$ cat src/rtl/sha1_result_collector.sv
// sha1_result_collector: pops five 32-bit result words from the SHA1 result FIFO
// and presents them as one 160-bit digest on a valid/ready handshake.
// First-popped word lands in the MSBs.
// Optional build macro SHA1_RES_STAT_EN adds a 16-bit wrapping accepted-digest counter.
module sha1_result_collector #(
    parameter int RES_DATA_WIDTH = 32,
    parameter int DIGEST_WORDS   = 5,
    parameter int DIGEST_WIDTH   = RES_DATA_WIDTH * DIGEST_WORDS
) (
    input  logic                      sys_clk,
    input  logic                      sys_rst,
    input  logic [RES_DATA_WIDTH-1:0] result_dout,
    input  logic                      result_data_empty,
    output logic                      result_data_fifo_ren,
    output logic [DIGEST_WIDTH-1:0]   digest_data,
    output logic                      digest_val,
    input  logic                      digest_ready
`ifdef SHA1_RES_STAT_EN
    ,
    output logic [15:0]               digest_cnt
`endif
);

    typedef enum logic [1:0] {FILL, DRAIN, OUT} state_t;

    localparam logic [2:0] WORDS_C = 3'(DIGEST_WORDS);
    localparam logic [2:0] LAST_C  = 3'(DIGEST_WORDS - 1);

    state_t                  state_q, state_d;
    logic [2:0]              rd_cnt_q, rd_cnt_d;
    logic [2:0]              cap_cnt_q, cap_cnt_d;
    logic                    ren_q, ren_d;
    logic                    cap_en_q, cap_en_d;
    logic [DIGEST_WIDTH-1:0] digest_q, digest_d;
    logic                    val_q, val_d;

    // State, counters, pop strobe, capture strobe and digest registers
    always_ff @(posedge sys_clk or negedge sys_rst) begin
        if (!sys_rst) begin
            state_q   <= FILL;
            rd_cnt_q  <= '0;
            cap_cnt_q <= '0;
            ren_q     <= 1'b0;
            cap_en_q  <= 1'b0;
            digest_q  <= '0;
            val_q     <= 1'b0;
        end else begin
            state_q   <= state_d;
            rd_cnt_q  <= rd_cnt_d;
            cap_cnt_q <= cap_cnt_d;
            ren_q     <= ren_d;
            cap_en_q  <= cap_en_d;
            digest_q  <= digest_d;
            val_q     <= val_d;
        end
    end

    // Next-state: issue pops in FILL, capture read data one cycle after each pop,
    // present the digest in OUT until accepted
    always_comb begin
        state_d   = state_q;
        rd_cnt_d  = rd_cnt_q;
        cap_cnt_d = cap_cnt_q;
        ren_d     = 1'b0;
        cap_en_d  = ren_q;
        digest_d  = digest_q;
        val_d     = val_q;

        if (cap_en_q) begin
            digest_d[DIGEST_WIDTH-1-RES_DATA_WIDTH*int'(cap_cnt_q) -: RES_DATA_WIDTH] = result_dout;
            cap_cnt_d = cap_cnt_q + 3'd1;
        end

        case (state_q)
            FILL: begin
                if (!result_data_empty && (rd_cnt_q < WORDS_C)) begin
                    ren_d    = 1'b1;
                    rd_cnt_d = rd_cnt_q + 3'd1;
                    if (rd_cnt_q == LAST_C) begin
                        state_d = DRAIN;
                    end
                end
            end
            DRAIN: begin
                if (cap_en_q && (cap_cnt_q == LAST_C)) begin
                    state_d = OUT;
                    val_d   = 1'b1;
                end
            end
            OUT: begin
                if (val_q && digest_ready) begin
                    val_d     = 1'b0;
                    cap_cnt_d = '0;
                    state_d   = FILL;
                    // First pop of the next digest is decided on the accept edge;
                    // the strobe itself only appears once back in FILL, which gives
                    // the 7-cycle digest period.
                    if (!result_data_empty) begin
                        ren_d    = 1'b1;
                        rd_cnt_d = 3'd1;
                    end else begin
                        rd_cnt_d = '0;
                    end
                end
            end
            default: state_d = FILL;
        endcase
    end

    assign result_data_fifo_ren = ren_q;
    assign digest_data          = digest_q;
    assign digest_val           = val_q;

`ifdef SHA1_RES_STAT_EN
    logic [15:0] digest_cnt_q;

    // Count accepted digests, wrapping at 16 bits
    always_ff @(posedge sys_clk or negedge sys_rst) begin
        if (!sys_rst) begin
            digest_cnt_q <= '0;
        end else if (val_q && digest_ready) begin
            digest_cnt_q <= digest_cnt_q + 16'd1;
        end
    end

    assign digest_cnt = digest_cnt_q;
`else
    // No accepted-digest counter in this build.
`endif

    // Reads issued never exceed one digest, and captures never outrun reads
    assert property (@(posedge sys_clk) disable iff (!sys_rst)
        (rd_cnt_q <= WORDS_C) && (cap_cnt_q <= rd_cnt_q));

endmodule

$ cat config.mk
export PLATFORM = ihp-sg13g2
export DESIGN_NAME = sha1_result_collector
export DESIGN_NICKNAME = d
export VERILOG_FILES = /design/src/rtl/sha1_result_collector.sv
export SDC_FILE = /design/constraint.sdc
export NUM_CORES = 1
export LEC_CHECK = 0
export BUFFER_PORTS_ARGS = -buffer_cell sg13g2_buf_2
export CAP_MARGIN = 10
export CORE_MARGIN = 22
export CORE_UTILIZATION = 34
export CTS_BUF_LIST = sg13g2_buf_4 sg13g2_buf_8 sg13g2_buf_16
export DETAILED_ROUTE_END_ITERATION = 7
export GPL_ROUTABILITY_DRIVEN = 0
export PLACE_DENSITY = 0.62
export SLEW_MARGIN = 20
export SYNTH_ARGS = -nofsm -noshare
export SYNTH_HDL_FRONTEND = slang
export SYNTH_SLANG_ARGS = --single-unit
export TNS_END_PERCENT = 1
$ cat constraint.sdc
create_clock -name sys_clk -period 0.95 [get_ports sys_clk]
set_input_delay 0.19 -clock sys_clk [delete_from_list [all_inputs] [get_ports sys_clk]]
set_output_delay 0.19 -clock sys_clk [all_outputs]
set_load 0.02 [all_outputs]
Yosys cells after proc, flatten, opt, wreduce, memory -nomap -nowiden:

Cells that the tools add are included.

* register bits after elaboration: 171
* input bits: 36

* add/subtract/negate cells: 4
* shift-type cells: 2
* $lt $le $gt $ge: 1
* reduce and logical (&&, ||, !) cells: 10
* mux-type cells: 20
* equality and inequality tests: 8

Operator list (count)
* variable shift 32 x 33 -> 191 bit (first input constant): 1
* indexed part select 32 x 33 -> 191 bit: 1
* bitwise mux 160 bit: 1
* negator 9 -> 33 bit: 1
* 2-to-1 mux 3 bit: 5
* subtractor 8 x 8 -> 9 bit (first input constant): 1
* 2-to-1 mux 2 bit: 4
* inequality test 2 bit (second input constant): 4
* adder 3 x 1 -> 3 bit (second input constant): 2
* equality test 3 bit (second input constant): 2
* 2-to-1 mux 1 bit: 6
* case mux 2 bit (3 select lines): 1
* case mux 3 bit (2 select lines): 1
* AND reduction 3 bit: 2
* case mux 1 bit (2 select lines): 2
* AND reduction 4 bit: 1
* nonzero test 2 bit: 2
* logical AND 1 bit: 3
* < comparator 3 bit (second input constant): 1
* equality test 2 x 1 -> 1 bit (second input constant): 1
* equality test 2 bit (second input constant): 1
* logical NOT 2 bit: 1
* logical NOT 1 bit: 1

Depth between registers and ports, before layout:

Gate-level depths: netlist (run 1).

* depth in word-level cells: 4
* depth in mapped cells: 6

Least setup slack after synthesis (run 1):

Ideal clock, no wire load.

* kind: register to register
* from: register cap_cnt_q[0]
* to: register digest_q[66] (netlist: digest_data[66])
* cell stages (with the launch flop): 5
* buffers on the path: 2
* arrival: 0.930 ns
* period minus slack after synthesis: 1.052 ns
* path slack: -0.102 ns
* cells stage by stage: dfrbpq_1 buf_16 nor4_2 buf_8 mux2_1

* longest elaborated chain between the ends: 4
* elaborated cells between the ends (all ways): 5
* those cells by class: 2 x add/sub; 2 x shift; 1 x mux

RTL lines
* start: declaration: RTL line 31 `logic [2:0] cap_cnt_q, cap_cnt_d;`
* start signal: assignment: RTL line 50 `cap_cnt_q <= cap_cnt_d;`
* subtractor 8 x 8 -> 9 bit (*): RTL line 70 `digest_d[DIGEST_WIDTH-1-RES_DATA_WIDTH*int'(cap_cnt_q) -: RES_DATA_WIDTH] = result_dout;`
* negator 9 -> 33 bit (*): RTL line 70
* indexed part select 32 x 33 -> 191 bit or variable shift 32 x 33 -> 191 bit (tied branches): RTL line 70
* bitwise mux 160 bit (*): RTL line 70
* end signal: assignment: RTL line 53 `digest_q <= digest_d;`
* end: declaration: RTL line 34 `logic [DIGEST_WIDTH-1:0] digest_q, digest_d;`

Every way passes the cells marked *; elsewhere a longest branch is shown, timed or not.
A chain may end at the register's enable or synchronous reset.

==> summary.md, run 1 <==
| Metric | Value |
|---|---|
| Sw Pwr | 0.002625 W |
| Max Freq | between 0.9 and 1 GHz |
| Layout Nets | 812 |
| Critical Path RT | about 1.2 ns |
| Overall Global Routing Usage | under 10% |
| Reg area | ~8400 um2 |
| Post-DRT Antenna Nets | 0 |
| Dpl cells | between 700 and 800 |
| Die area | around 56000 um2 |
| Ant diodes | 0 |
| Area of the multi-input gates | between 3000 and 4000 um2 |
| Synth area leaders | dfrbpq_1, mux2_1, and2_1, buf_8, buf_2 |
| Mapped Area | about 12000 um2 |
| Routed WL | between 20 and 30 mm |
| # port buffers | 197 |
| 1st-iter DRT viols | roughly 130 |
| Final worst-path cycle share | 105.9% |
| GRT overflow | 0 |
| P per Cell Area | 1019 nW/um2 |
| Switching share of power | 14.95% |
| Largest area contributor in the synthesized netlist | dfrbpq_1 |
| Setup TNS | -2.707 ns |
| CTS tree | built |
| Design Power | 0.01756 W |
| Vias | about 4500 |
| Logic gate share of total power | around 2.3% |
| Vias in the first global route | between 5000 and 6000 |
| Post-DP Area | between 15000 and 20000 um2 |
| Compound-Gate Fraction of Synth Area | less than 1% |
| Failing checks | max-fanout violations, negative setup slack |
| Cell variety after synth | 30 |
| Max-fanout violation count | 1 |
| Sink Count | between 150 and 200 |
| Initial Util | around 34% |
| Max clock buf depth | 3 |
| TritonCTS Buffers | between 40 and 50 |
| Clk Latency, worst-skew pair | ~0.37 ns |
| Root Driver | buf_8 |
| Tapcells | 0 |
| Post-place setup slack | -0.1479 ns |
| Worst setup EP type | register |
| VDD IR max | around 12 mV |
| RSZ-0062 raised after global routing | true |
| Main combinational cell family by area after synthesis | multiplexers |
| Mapped Avg Cell Area | around 29 um2 |
| Core Area | 36200 um2 |
| Pin count of the biggest net entering global routing | 17 |
| Fillers | 1976 |
| H-tree level count | 5 |
| Final min period | 1.007 ns |
| CP max FO | 5 |
| I/O pin cnt | 198 |
| Yosys warnings | 1 |
| Cell-internal power | about 0.015 W |
| Setup crit start kind | register |
| Final non-filler cell total | around 800 |
| Area Overhead vs Synth | 38.10% |
| Max-slew violations | 0 |
| Post-Syn Nets | ~470 |
| Most frequent cell after synthesis | dfrbpq_1 |
| Post-synthesis sequential area ratio | about 67% |
| Max cap viols | 0 |
| Worst-path clk slew | 0.03 ns |
| Hpwl dp | 22.12 mm |
| Sequential Power Share | a little under three fifths |
| Mux cell area share after synthesis | between 20% and 30% |
| Slew HR | 91.87% |
| Post-synth top cells | dfrbpq_1, mux2_1, and2_1 |
| Final instance area | 17240 um2 |
| Outcome | finished, violations left |
| Final hold vios | 0 |
| Die Span Y | between 200 and 250 um |
| Simple-gate share of the synthesized area | under 10% |
| Slew of the pin with the lowest slew margin | slightly above 0.2 ns |
| WS Path Type | reg2reg |
| Leak Pwr | around 1300 nW |
| First-pass GRT wire length | around 42 mm |
| Top FF cell, synth | dfrbpq_1 |
| Power share of the clock group | a little over two fifths |
| Routed wire per std cell | roughly 36 um |
| Final Worst Setup Slack | -0.05651 ns |
| Die Span X | 235.6 um |
| #FFs+latches synth | 171 |
| Clock Skew | 0.008934 ns |
| Share of layout cells above drive strength 1 | 43.06% |
| DR pass1 iterations | 4 |
| Initial antenna violation count | 0 |
| DRC | 0 |
| Final setup violation count | around 110 |
| XOR/XNOR Fraction of Synth Area | less than 1% |
| Share of the synthesized area in the top cell type | around two thirds |
| Vias/cell | 5.697 |
| Synth Instances | 438 |
| Hold Path Class | in2reg |
| Num rows | 50 |
| CP arrival | about 1.3 ns |
final cells by class:
type	count	share of cell area [%]
Timing Repair Buffer	313	20.83
Multi-Input combinational cell	236	21.25
Sequential cell	171	48.65
Inverter	5	0.2000
Clock inverter	11	0.3473
Clock buffer	49	8.725
state kept, by name, summed over array words and instances (netlist names):
name,cells
cap_cnt_q,3
cap_en_q,1
result_data_fifo_ren,1
digest_data,160
rd_cnt_q,3
state_q,2
digest_val,1
logic make-up (layout without fill, tap and decap cells):
family,count (synthesis),after routing
flip-flops,171,171
multiplexers,160,160
AND/OR/NAND/NOR,62,62
buffers and inverters,31,378
AO/OA/AOI/OAI,11,11
XOR/XNOR,3,3
what timing repair did:
action	in CTS	in global routing
setup buffers	13	1
pin swaps	5	4
gates resized for setup	17	12
cloned	0	0
hold buffers	2	6
setup endpoints to repair	153	164
hold endpoints to repair	2	10
cells in the final DEF, fill, tap and decap left out, types with 2 or more instances in the layout:
cell type | synthesis | routed
nand3_1 | 2 | 2
dfrbpq_2 | 0 | 5
buf_1 | 6 | 32
buf_4 | 0 | 6
and3_1 | 2 | 2
inv_1 | 4 | 14
xnor2_1 | 2 | 2
buf_16 | 1 | 21
nor2_2 | 2 | 3
nand2_1 | 3 | 3
buf_2 | 8 | 225
nor2_1 | 5 | 4
dfrbpq_1 | 171 | 166
o21ai_1 | 5 | 5
mux2_2 | 2 | 2
nor2b_1 | 4 | 3
and2_1 | 35 | 35
dlygate4sd3_1 | 0 | 8
mux2_1 | 158 | 158
nor3_1 | 2 | 2
buf_8 | 11 | 70
a221oi_1 | 4 | 4
metrics by stage:
stage / util, % / hold WS, ns
after floorplan: - / 0.2459
final: 47.62 / 0.03679
after global routing: 47.62 / 0.0005856
after CTS: 47.07 / 0.007298
after detailed placement: 42.03 / 0.2159
after global placement: 42.03 / 0.2238
metal layers:
| metal | vias to the layer above | global-route usage, % | routed length, um |
|---|---|---|---|
| Metal3 | 22 | 11.43 | 13060 |
| Metal2 | 2090 | 16.19 | 15080 |
| Metal5 | - | 0 | 0 |
| Metal4 | 0 | 0 | 91 |
| Metal1 | 2360 | - | - |
power by group through the flow:
| stage | Clock [W] | Sequential [W] | Combinational [W] |
|---|---|---|---|
| 3_5_place_dp | 0 | 0.00983 | 0.000395 |
| 6_report | 0.00740 | 0.00975 | 0.000411 |
| 4_1_cts | 0.00750 | 0.00975 | 0.000402 |
| 2_1_floorplan | 0 | 0.00987 | 0.0000370 |
| 3_3_place_gp | 0 | 0.00983 | 0.000384 |
| 5_1_grt | 0.00783 | 0.00975 | 0.000445 |
critical path, stage by stage (launching register included):
cell      delay, ns
dfrbpq_2       0.21
nor2b_2        0.13
and3_1         0.16
buf_2          0.12
buf_2          0.11
mux2_1         0.16
worst paths after layout:
path	startpoint	to	slack [ns]	cells after the start
hold reg to reg	result_data_fifo_ren	cap_en_q	0.22	0
setup / recovery	cap_en_q	digest_data[105]	-0.06	5
max in group asynchronous	sys_rst	digest_data[26]	0.52	4
hold / removal	result_dout[27]	digest_data[27]	0.04	2
min in group asynchronous	sys_rst	digest_data[11]	0.11	2
setup reg to reg	cap_en_q	digest_data[105]	-0.06	5
Note: power is estimated with default switching activity, not from simulation.
==> inputs of run 2 (changes only) <==
Settings changed: ABC_AREA set to 1, CORE_ASPECT_RATIO set to 0.8, GPL_TIMING_DRIVEN set to 0, PLACE_DENSITY 0.62 to 0.61.
==> summary.md, run 2 <==
| Metric | Value |
|---|---|
| Outcome | finished, violations left |
| Failing checks | max-fanout violations, negative setup slack |
| Post-Syn Nets | 762 |
| CP top delay family | buffers and inverters |
| Area Overhead vs Synth | 42.16% |
| Routed wire per std cell | approximately 33 um |
| Largest area contributor in the synthesized netlist | dfrbpq_1 |
| Mapped Area | about 13000 um2 |
| Clock Skew | about 0.013 ns |
| CP arrival | 1.24 ns |
| 1st-iter DRT viols | between 200 and 300 |
| Cell variety after synth | 20 |
| Root Driver | buf_8 |
| Num rows | 46 |
| Mux cell area share after synthesis | 1.382% |
| RSZ-0062 raised after global routing | true |
| Leak Pwr | roughly 1400 nW |
| Post-place setup slack | -0.6529 ns |
| Sink Count | between 150 and 200 |
| Worst path most repeated cell | buf_16 |
| Max-fanout violation count | 1 |
| Synth area leaders | dfrbpq_1, o21ai_1, nand2_1, inv_1, buf_4 |
| GRT overflow | 0 |
| VDD IR max | 20.21 mV |
| Most frequent cells in the layout | buf_2, dfrbpq_1, o21ai_1, inv_1, nand2_1 |
| Tapcells | 0 |
| Worst-path clk slew | about 0.030 ns |
| Routed WL | approximately 35 mm |
| Post-synth top cells | dfrbpq_1, o21ai_1, nand2_1 |
| Core Area | about 38000 um2 |
| Final Worst Setup Slack | -0.05210 ns |
| #FFs+latches synth | 171 |
| Max-slew violations | 0 |
| First-pass GRT wire length | 50.92 mm |
| Pin count of the biggest net entering global routing | 17 |
| Layout Nets | 1096 |
| Share of layout cells above drive strength 1 | between 30% and 40% |
| Max cap viols | 0 |
| Worst setup EP type | register |
| Main combinational cell family by area after synthesis | simple AND/OR/NAND/NOR gates |
| Slew of the pin with the lowest slew margin | 0.2634 ns |
| WS Path Type | reg2reg |
| DR pass1 iterations | 4 |
| Simple-gate share of the synthesized area | between 10% and 20% |
| Post-DRT Antenna Nets | 0 |
| Synth Instances | between 700 and 800 |
| Mapped Avg Cell Area | roughly 18 um2 |
| XOR/XNOR Fraction of Synth Area | 0% |
| CTS tree | built |
| Share of the synthesized area in the top cell type | between 60% and 70% |
| # port buffers | about 200 |
| Vias | about 5900 |
| Final worst-path cycle share | 105.5% |
| Compound-Gate Fraction of Synth Area | 11.12% |
| Post-synthesis sequential area ratio | about 64% |
| Vias in the first global route | between 6000 and 7000 |
| TritonCTS Buffers | 49 |
| Final setup violation count | 76 |
| Die Span X | between 200 and 300 um |
| Vias/cell | between 5 and 6 |
| Hold Path Class | in2reg |
| Setup crit start kind | register |
| Overall Global Routing Usage | 8.003% |
| H-tree level count | 5 |
| Hpwl dp | 27.54 mm |
| Max FFs per register | 160 |
| Slew HR | 89.50% |
| Die area | 57950 um2 |
| Critical Path RT | roughly 1.2 ns |
| Most frequent cell after synthesis | dfrbpq_1 |
| P per Cell Area | 1748 nW/um2 |
| Final core occ | ~49% |
| Clk Latency, worst-skew pair | ~0.38 ns |
| Top FF cell, synth | dfrbpq_1 |
| Initial antenna violation count | 0 |
| Yosys warnings | 1 |
| Final hold vios | 0 |
| CP max FO | 8 |
| Final min period | about 1.0 ns |
| Fillers | approximately 2200 |
| Ant diodes | 0 |
| Initial Util | around a third |
| Max Freq | ~1.0 GHz |
| DRC | 0 |
| Most common cell after layout, fill and taps aside | buf_2 |
| Crit path max-delay cell type | dfrbpq_2 |
| I/O pin cnt | just under 200 |
| Max stage delay on crit path | 0.20 ns |
| Die Span Y | ~220 um |
| Max clock buf depth | 3 |
| CP Buf/Inv Count | 5 |
| Critical-path cell list | inv_4 -> nand2_2 -> nor3_2 -> buf_8 -> buf_16 -> buf_16 -> buf_16 -> nand2_1 -> o21ai_1 |
run 2: cell types whose count changed in the layout (fill, tap and decap cells not counted), sizes merged, moves of 26 or more:
cell	change
mux2	-150
inv	+117
o21ai	+128
nor2	+43
a21oi	+27
and2	-35
nand2	+126
nand3	+26
run 2: layout make-up:
class / count / area, um2 / share of cell area, %
Sequential cell: 171 / 8386 / 44.93
Inverter: 122 / 680.4 / 3.645
Timing Repair Buffer: 283 / 3524 / 18.88
Buffer: 39 / 929.0 / 4.977
Multi-Input combinational cell: 394 / 3582 / 19.19
Clock inverter: 11 / 59.88 / 0.3208
Clock buffer: 49 / 1504 / 8.059
run 2: per-layer routing:
metal,part of all wire (%),wire length [um],vias to the layer above,track usage [%]
Metal5,0,0,-,0
Metal4,0.43,151,0,0
Metal3,49,17130,46,14.12
Metal2,51,17830,2783,18.29
Metal1,-,-,3102,-
run 2: path summary, 6_finish.rpt:
kind	from	to	slack, ns	cells past startpoint
setup / recovery	cap_cnt_q[2]	digest_data[75]	-0.05	9
hold reg to reg	result_data_fifo_ren	cap_en_q	0.21	0
setup reg to reg	cap_cnt_q[2]	digest_data[75]	-0.05	9
min in group asynchronous	sys_rst	digest_data[87]	0.35	3
max in group asynchronous	sys_rst	digest_data[7]	0.10	5
hold / removal	result_dout[27]	digest_data[155]	0.03	3
run 2: cell families (layout without fill, tap and decap cells):
logic type / count (synthesis) / count (layout)
simple gates: 223 / 223
flops: 171 / 171
compound gates: 161 / 161
buf+inv: 161 / 504
mux: 10 / 10
run 2: where the power goes:
| part | switching (W) | internal [W] |
|---|---|---|
| Clock | 0.00243 | 0.00503 |
| Sequential | 0.00122 | 0.0144 |
| Combinational | 0.00535 | 0.00420 |
run 2: what timing repair did:
action / 4_1_cts / 5_1_grt
gates resized for setup: 155 / 44
pin swaps: 9 / 7
hold buffers: 2 / 0
endpoints found under the hold margin: 2 / 0
setup endpoints to repair: 170 / 163
setup buffers: 12 / 3
run 2: metrics by stage:
step	setup TNS [ns]	power, W	hold slack, ns	cells	cell area, um2
after floorplan	0	0.02007	0.2427	726	13130
after detailed placement	-90.81	0.02426	0.1976	992	15420
after global placement	-279.28	0.02402	0.1974	923	14920
after global routing	-8.665	0.03418	0.0004983	1069	18660
after CTS	-1.851	0.03264	0.003237	1066	18310
final	-1.650	0.03262	0.02675	1069	18660
run 2: worst register-to-register path, stage by stage, from the launching register on:
cell and delay (ns):
dfrbpq_2 0.20, inv_4 0.03, nand2_2 0.07, nor3_2 0.14, buf_8 0.11, buf_16 0.08
buf_16 0.07, buf_16 0.07, nand2_1 0.05, o21ai_1 0.05
==> inputs of run 3 (changes only) <==
Settings changed: PLACE_DENSITY 0.61 to 0.59.
Clock period 0.95 ns to 1 ns, I/O delays scaled along.
==> summary.md, run 3 (synthesized netlist as in run 2, its figures left out) <==
| Metric | Value |
|---|---|
| Failing checks | max-fanout violations, negative setup slack |
| WL Metal2 | ~18 mm |
| Worst R2R End | digest_data[88] |
| Crit path depth | 8 |
| Worst setup EP type | register |
| Final Worst Setup Slack | -0.01248 ns |
| Die Span Y | around 220 um |
| Vias in the first global route | 6507 |
| Die Span X | around 260 um |
| RSZ-0062 raised after global routing | true |
| Setup crit end | digest_data[88] |
| GRT overflow | 0 |
| WS Path Type | reg2reg |
| CP top delay family | buffers and inverters |
| Crit path max-delay cell type | dfrbpq_2 |
| Pin count of the biggest net entering global routing | 17 |
| Worst-path clk slew | approximately 0.03 ns |
| Outcome | finished, violations left |
| R2R Path Start | cap_cnt_q[2] |
| Layout Nets | between 1000 and 1500 |
| CP Buf/Inv Count | 5 |
| Final core occ | roughly half |
| Design Power | roughly 0.03 W |
| Most frequent cells in the layout | buf_2, dfrbpq_1, o21ai_1, inv_1, nand2_1 |
| CP max FO | 8 |
| Critical Path RT | ~1.3 ns |
| VDD IR max | about 88 mV |
| Tapcells | 0 |
| I/O pin cnt | 198 |
| Max-fanout violation count | 1 |
| Vias/cell | between 5 and 6 |
| Core Area | roughly 38000 um2 |
| Slew HR | ~90% |
| Root Driver | buf_8 |
| Post-place setup slack | -0.6211 ns |
| Metal4 wire len | ~250 um |
| First-pass GRT wire length | 51.08 mm |
| H-tree level count | 5 |
| Hold Path Class | in2reg |
| Leak Pwr | around 1400 nW |
| Max stage delay on crit path | approximately 0.21 ns |
| Overall Global Routing Usage | approximately 8.0% |
| Final hold vios | 0 |
| Final min period | 1.012 ns |
| Die area | between 50000 and 60000 um2 |
| FF-to-FF path depth | 8 |
| Share of layout cells above drive strength 1 | a little under two fifths |
| Sink Count | roughly 170 |
| Ant diodes | 0 |
| Max Freq | just under 1 GHz |
| 1st-iter DRT viols | between 200 and 250 |
| Max cap viols | 0 |
| DRC | 0 |
| Routed WL | roughly 35 mm |
| Area Overhead vs Synth | 40.63% |
| Final instance area | around 18000 um2 |
| Worst path most repeated cell | buf_8 |
| DR pass1 iterations | 4 |
| CTS tree | built |
| Post-DRT Antenna Nets | 0 |
| Num rows | 46 |
| Initial Util | between 30% and 40% |
| Most common cell after layout, fill and taps aside | buf_2 |
| Final worst-path cycle share | 101.2% |
| Hpwl dp | approximately 27 mm |
| Max clock buf depth | 3 |
| Final setup violation count | 16 |
| Setup crit start | cap_cnt_q[2] |
| Slew of the pin with the lowest slew margin | about 0.25 ns |
| Post-DP Area | 15420 um2 |
| Setup crit start kind | register |
| Max FFs per register | 160 |
| Clk Latency, worst-skew pair | 0.37 ns |
| Routed wire per std cell | about 33 um |
| R2R Setup Slk | -0.01 ns |
| P per Cell Area | roughly 1700 nW/um2 |
| Vias | approximately 6000 |
| Max-slew violations | 0 |
| Critical-path cell list | inv_4 -> nand2_2 -> nor3_2 -> buf_8 -> buf_16 -> buf_2 -> buf_8 -> o21ai_1 |
| TritonCTS Buffers | slightly below 50 |
| Clock Skew | approximately 0.0052 ns |
| DR WL Metal3 | around 17 mm |
| CP arrival | between 1 and 1.5 ns |
| Initial antenna violation count | 0 |
| # port buffers | 197 |
[run 3: cell types whose count changed in the layout (fill, tap and decap cells not counted), sizes merged]
cell,previous run,this run
buf,369,367
dlygate4sd3,2,1
[run 3: tightest hold or removal path, delay by kind of cell]
kind / cells / cell delay (ns)
compound gates: 1 / 0.04
buf+inv: 1 / 0.08
simple gates: 1 / 0.05
[run 3: layout make-up]
| cell class | count | area [um2] |
|---|---|---|
| clock buffers | 49 | 1504 |
| plain buffers | 39 | 896.3 |
| multi-input cells | 394 | 3551 |
| clock inverters | 11 | 59.88 |
| repair buffers | 280 | 3387 |
| inverters | 122 | 680.4 |
| fillers | 2230 | 19680 |
| flip-flops and latches | 171 | 8384 |
[run 3: worst min path at each step]
stage / slack [ns] / end / from / cells past startpoint
global route: 0.02 / digest_data[157] / result_dout[29] / 3
global placement: 0.21 / cap_en_q / result_data_fifo_ren / 0
CTS: 0.005 / digest_data[157] / result_dout[29] / 3
finish: 0.03 / digest_data[157] / result_dout[29] / 3
floorplan: 0.25 / cap_en_q / result_data_fifo_ren / 0
detailed placement: 0.21 / cap_en_q / result_data_fifo_ren / 0
[run 3: power breakdown]
part           switching, W  total, W  internal (W)
combinational       0.00507   0.00886       0.00379
sequential          0.00113    0.0148        0.0137
clock               0.00236   0.00715       0.00478
total               0.00857    0.0308        0.0222
[run 3: layer usage]
metal	part of all wire [%]	vias up	GRT usage, %
Metal5	0.0056	-	0
Metal4	0.71	2	0
Metal3	48	60	14.22
Metal2	51	2809	18.23
Metal1	-	3113	-
[run 3: per-stage QoR]
stage / hold slack, ns / TNS [ns] / cells
after global placement: 0.2128 / -270.60 / 923
after floorplan: 0.2506 / 0 / 726
after CTS: 0.004697 / -0.3825 / 1059
after detailed placement: 0.2128 / -82.36 / 992
final: 0.02903 / -0.1032 / 1066
after global routing: 0.01574 / -3.042 / 1066
[run 3: what timing repair did]
| action | in CTS | in global routing |
|---|---|---|
| setup buffers | 6 | 7 |
| setup endpoints to repair | 162 | 169 |
| hold buffers | 1 | 0 |
| hold endpoints to repair | 1 | 0 |
| resized for setup | 116 | 68 |
| pin swaps | 6 | 9 |
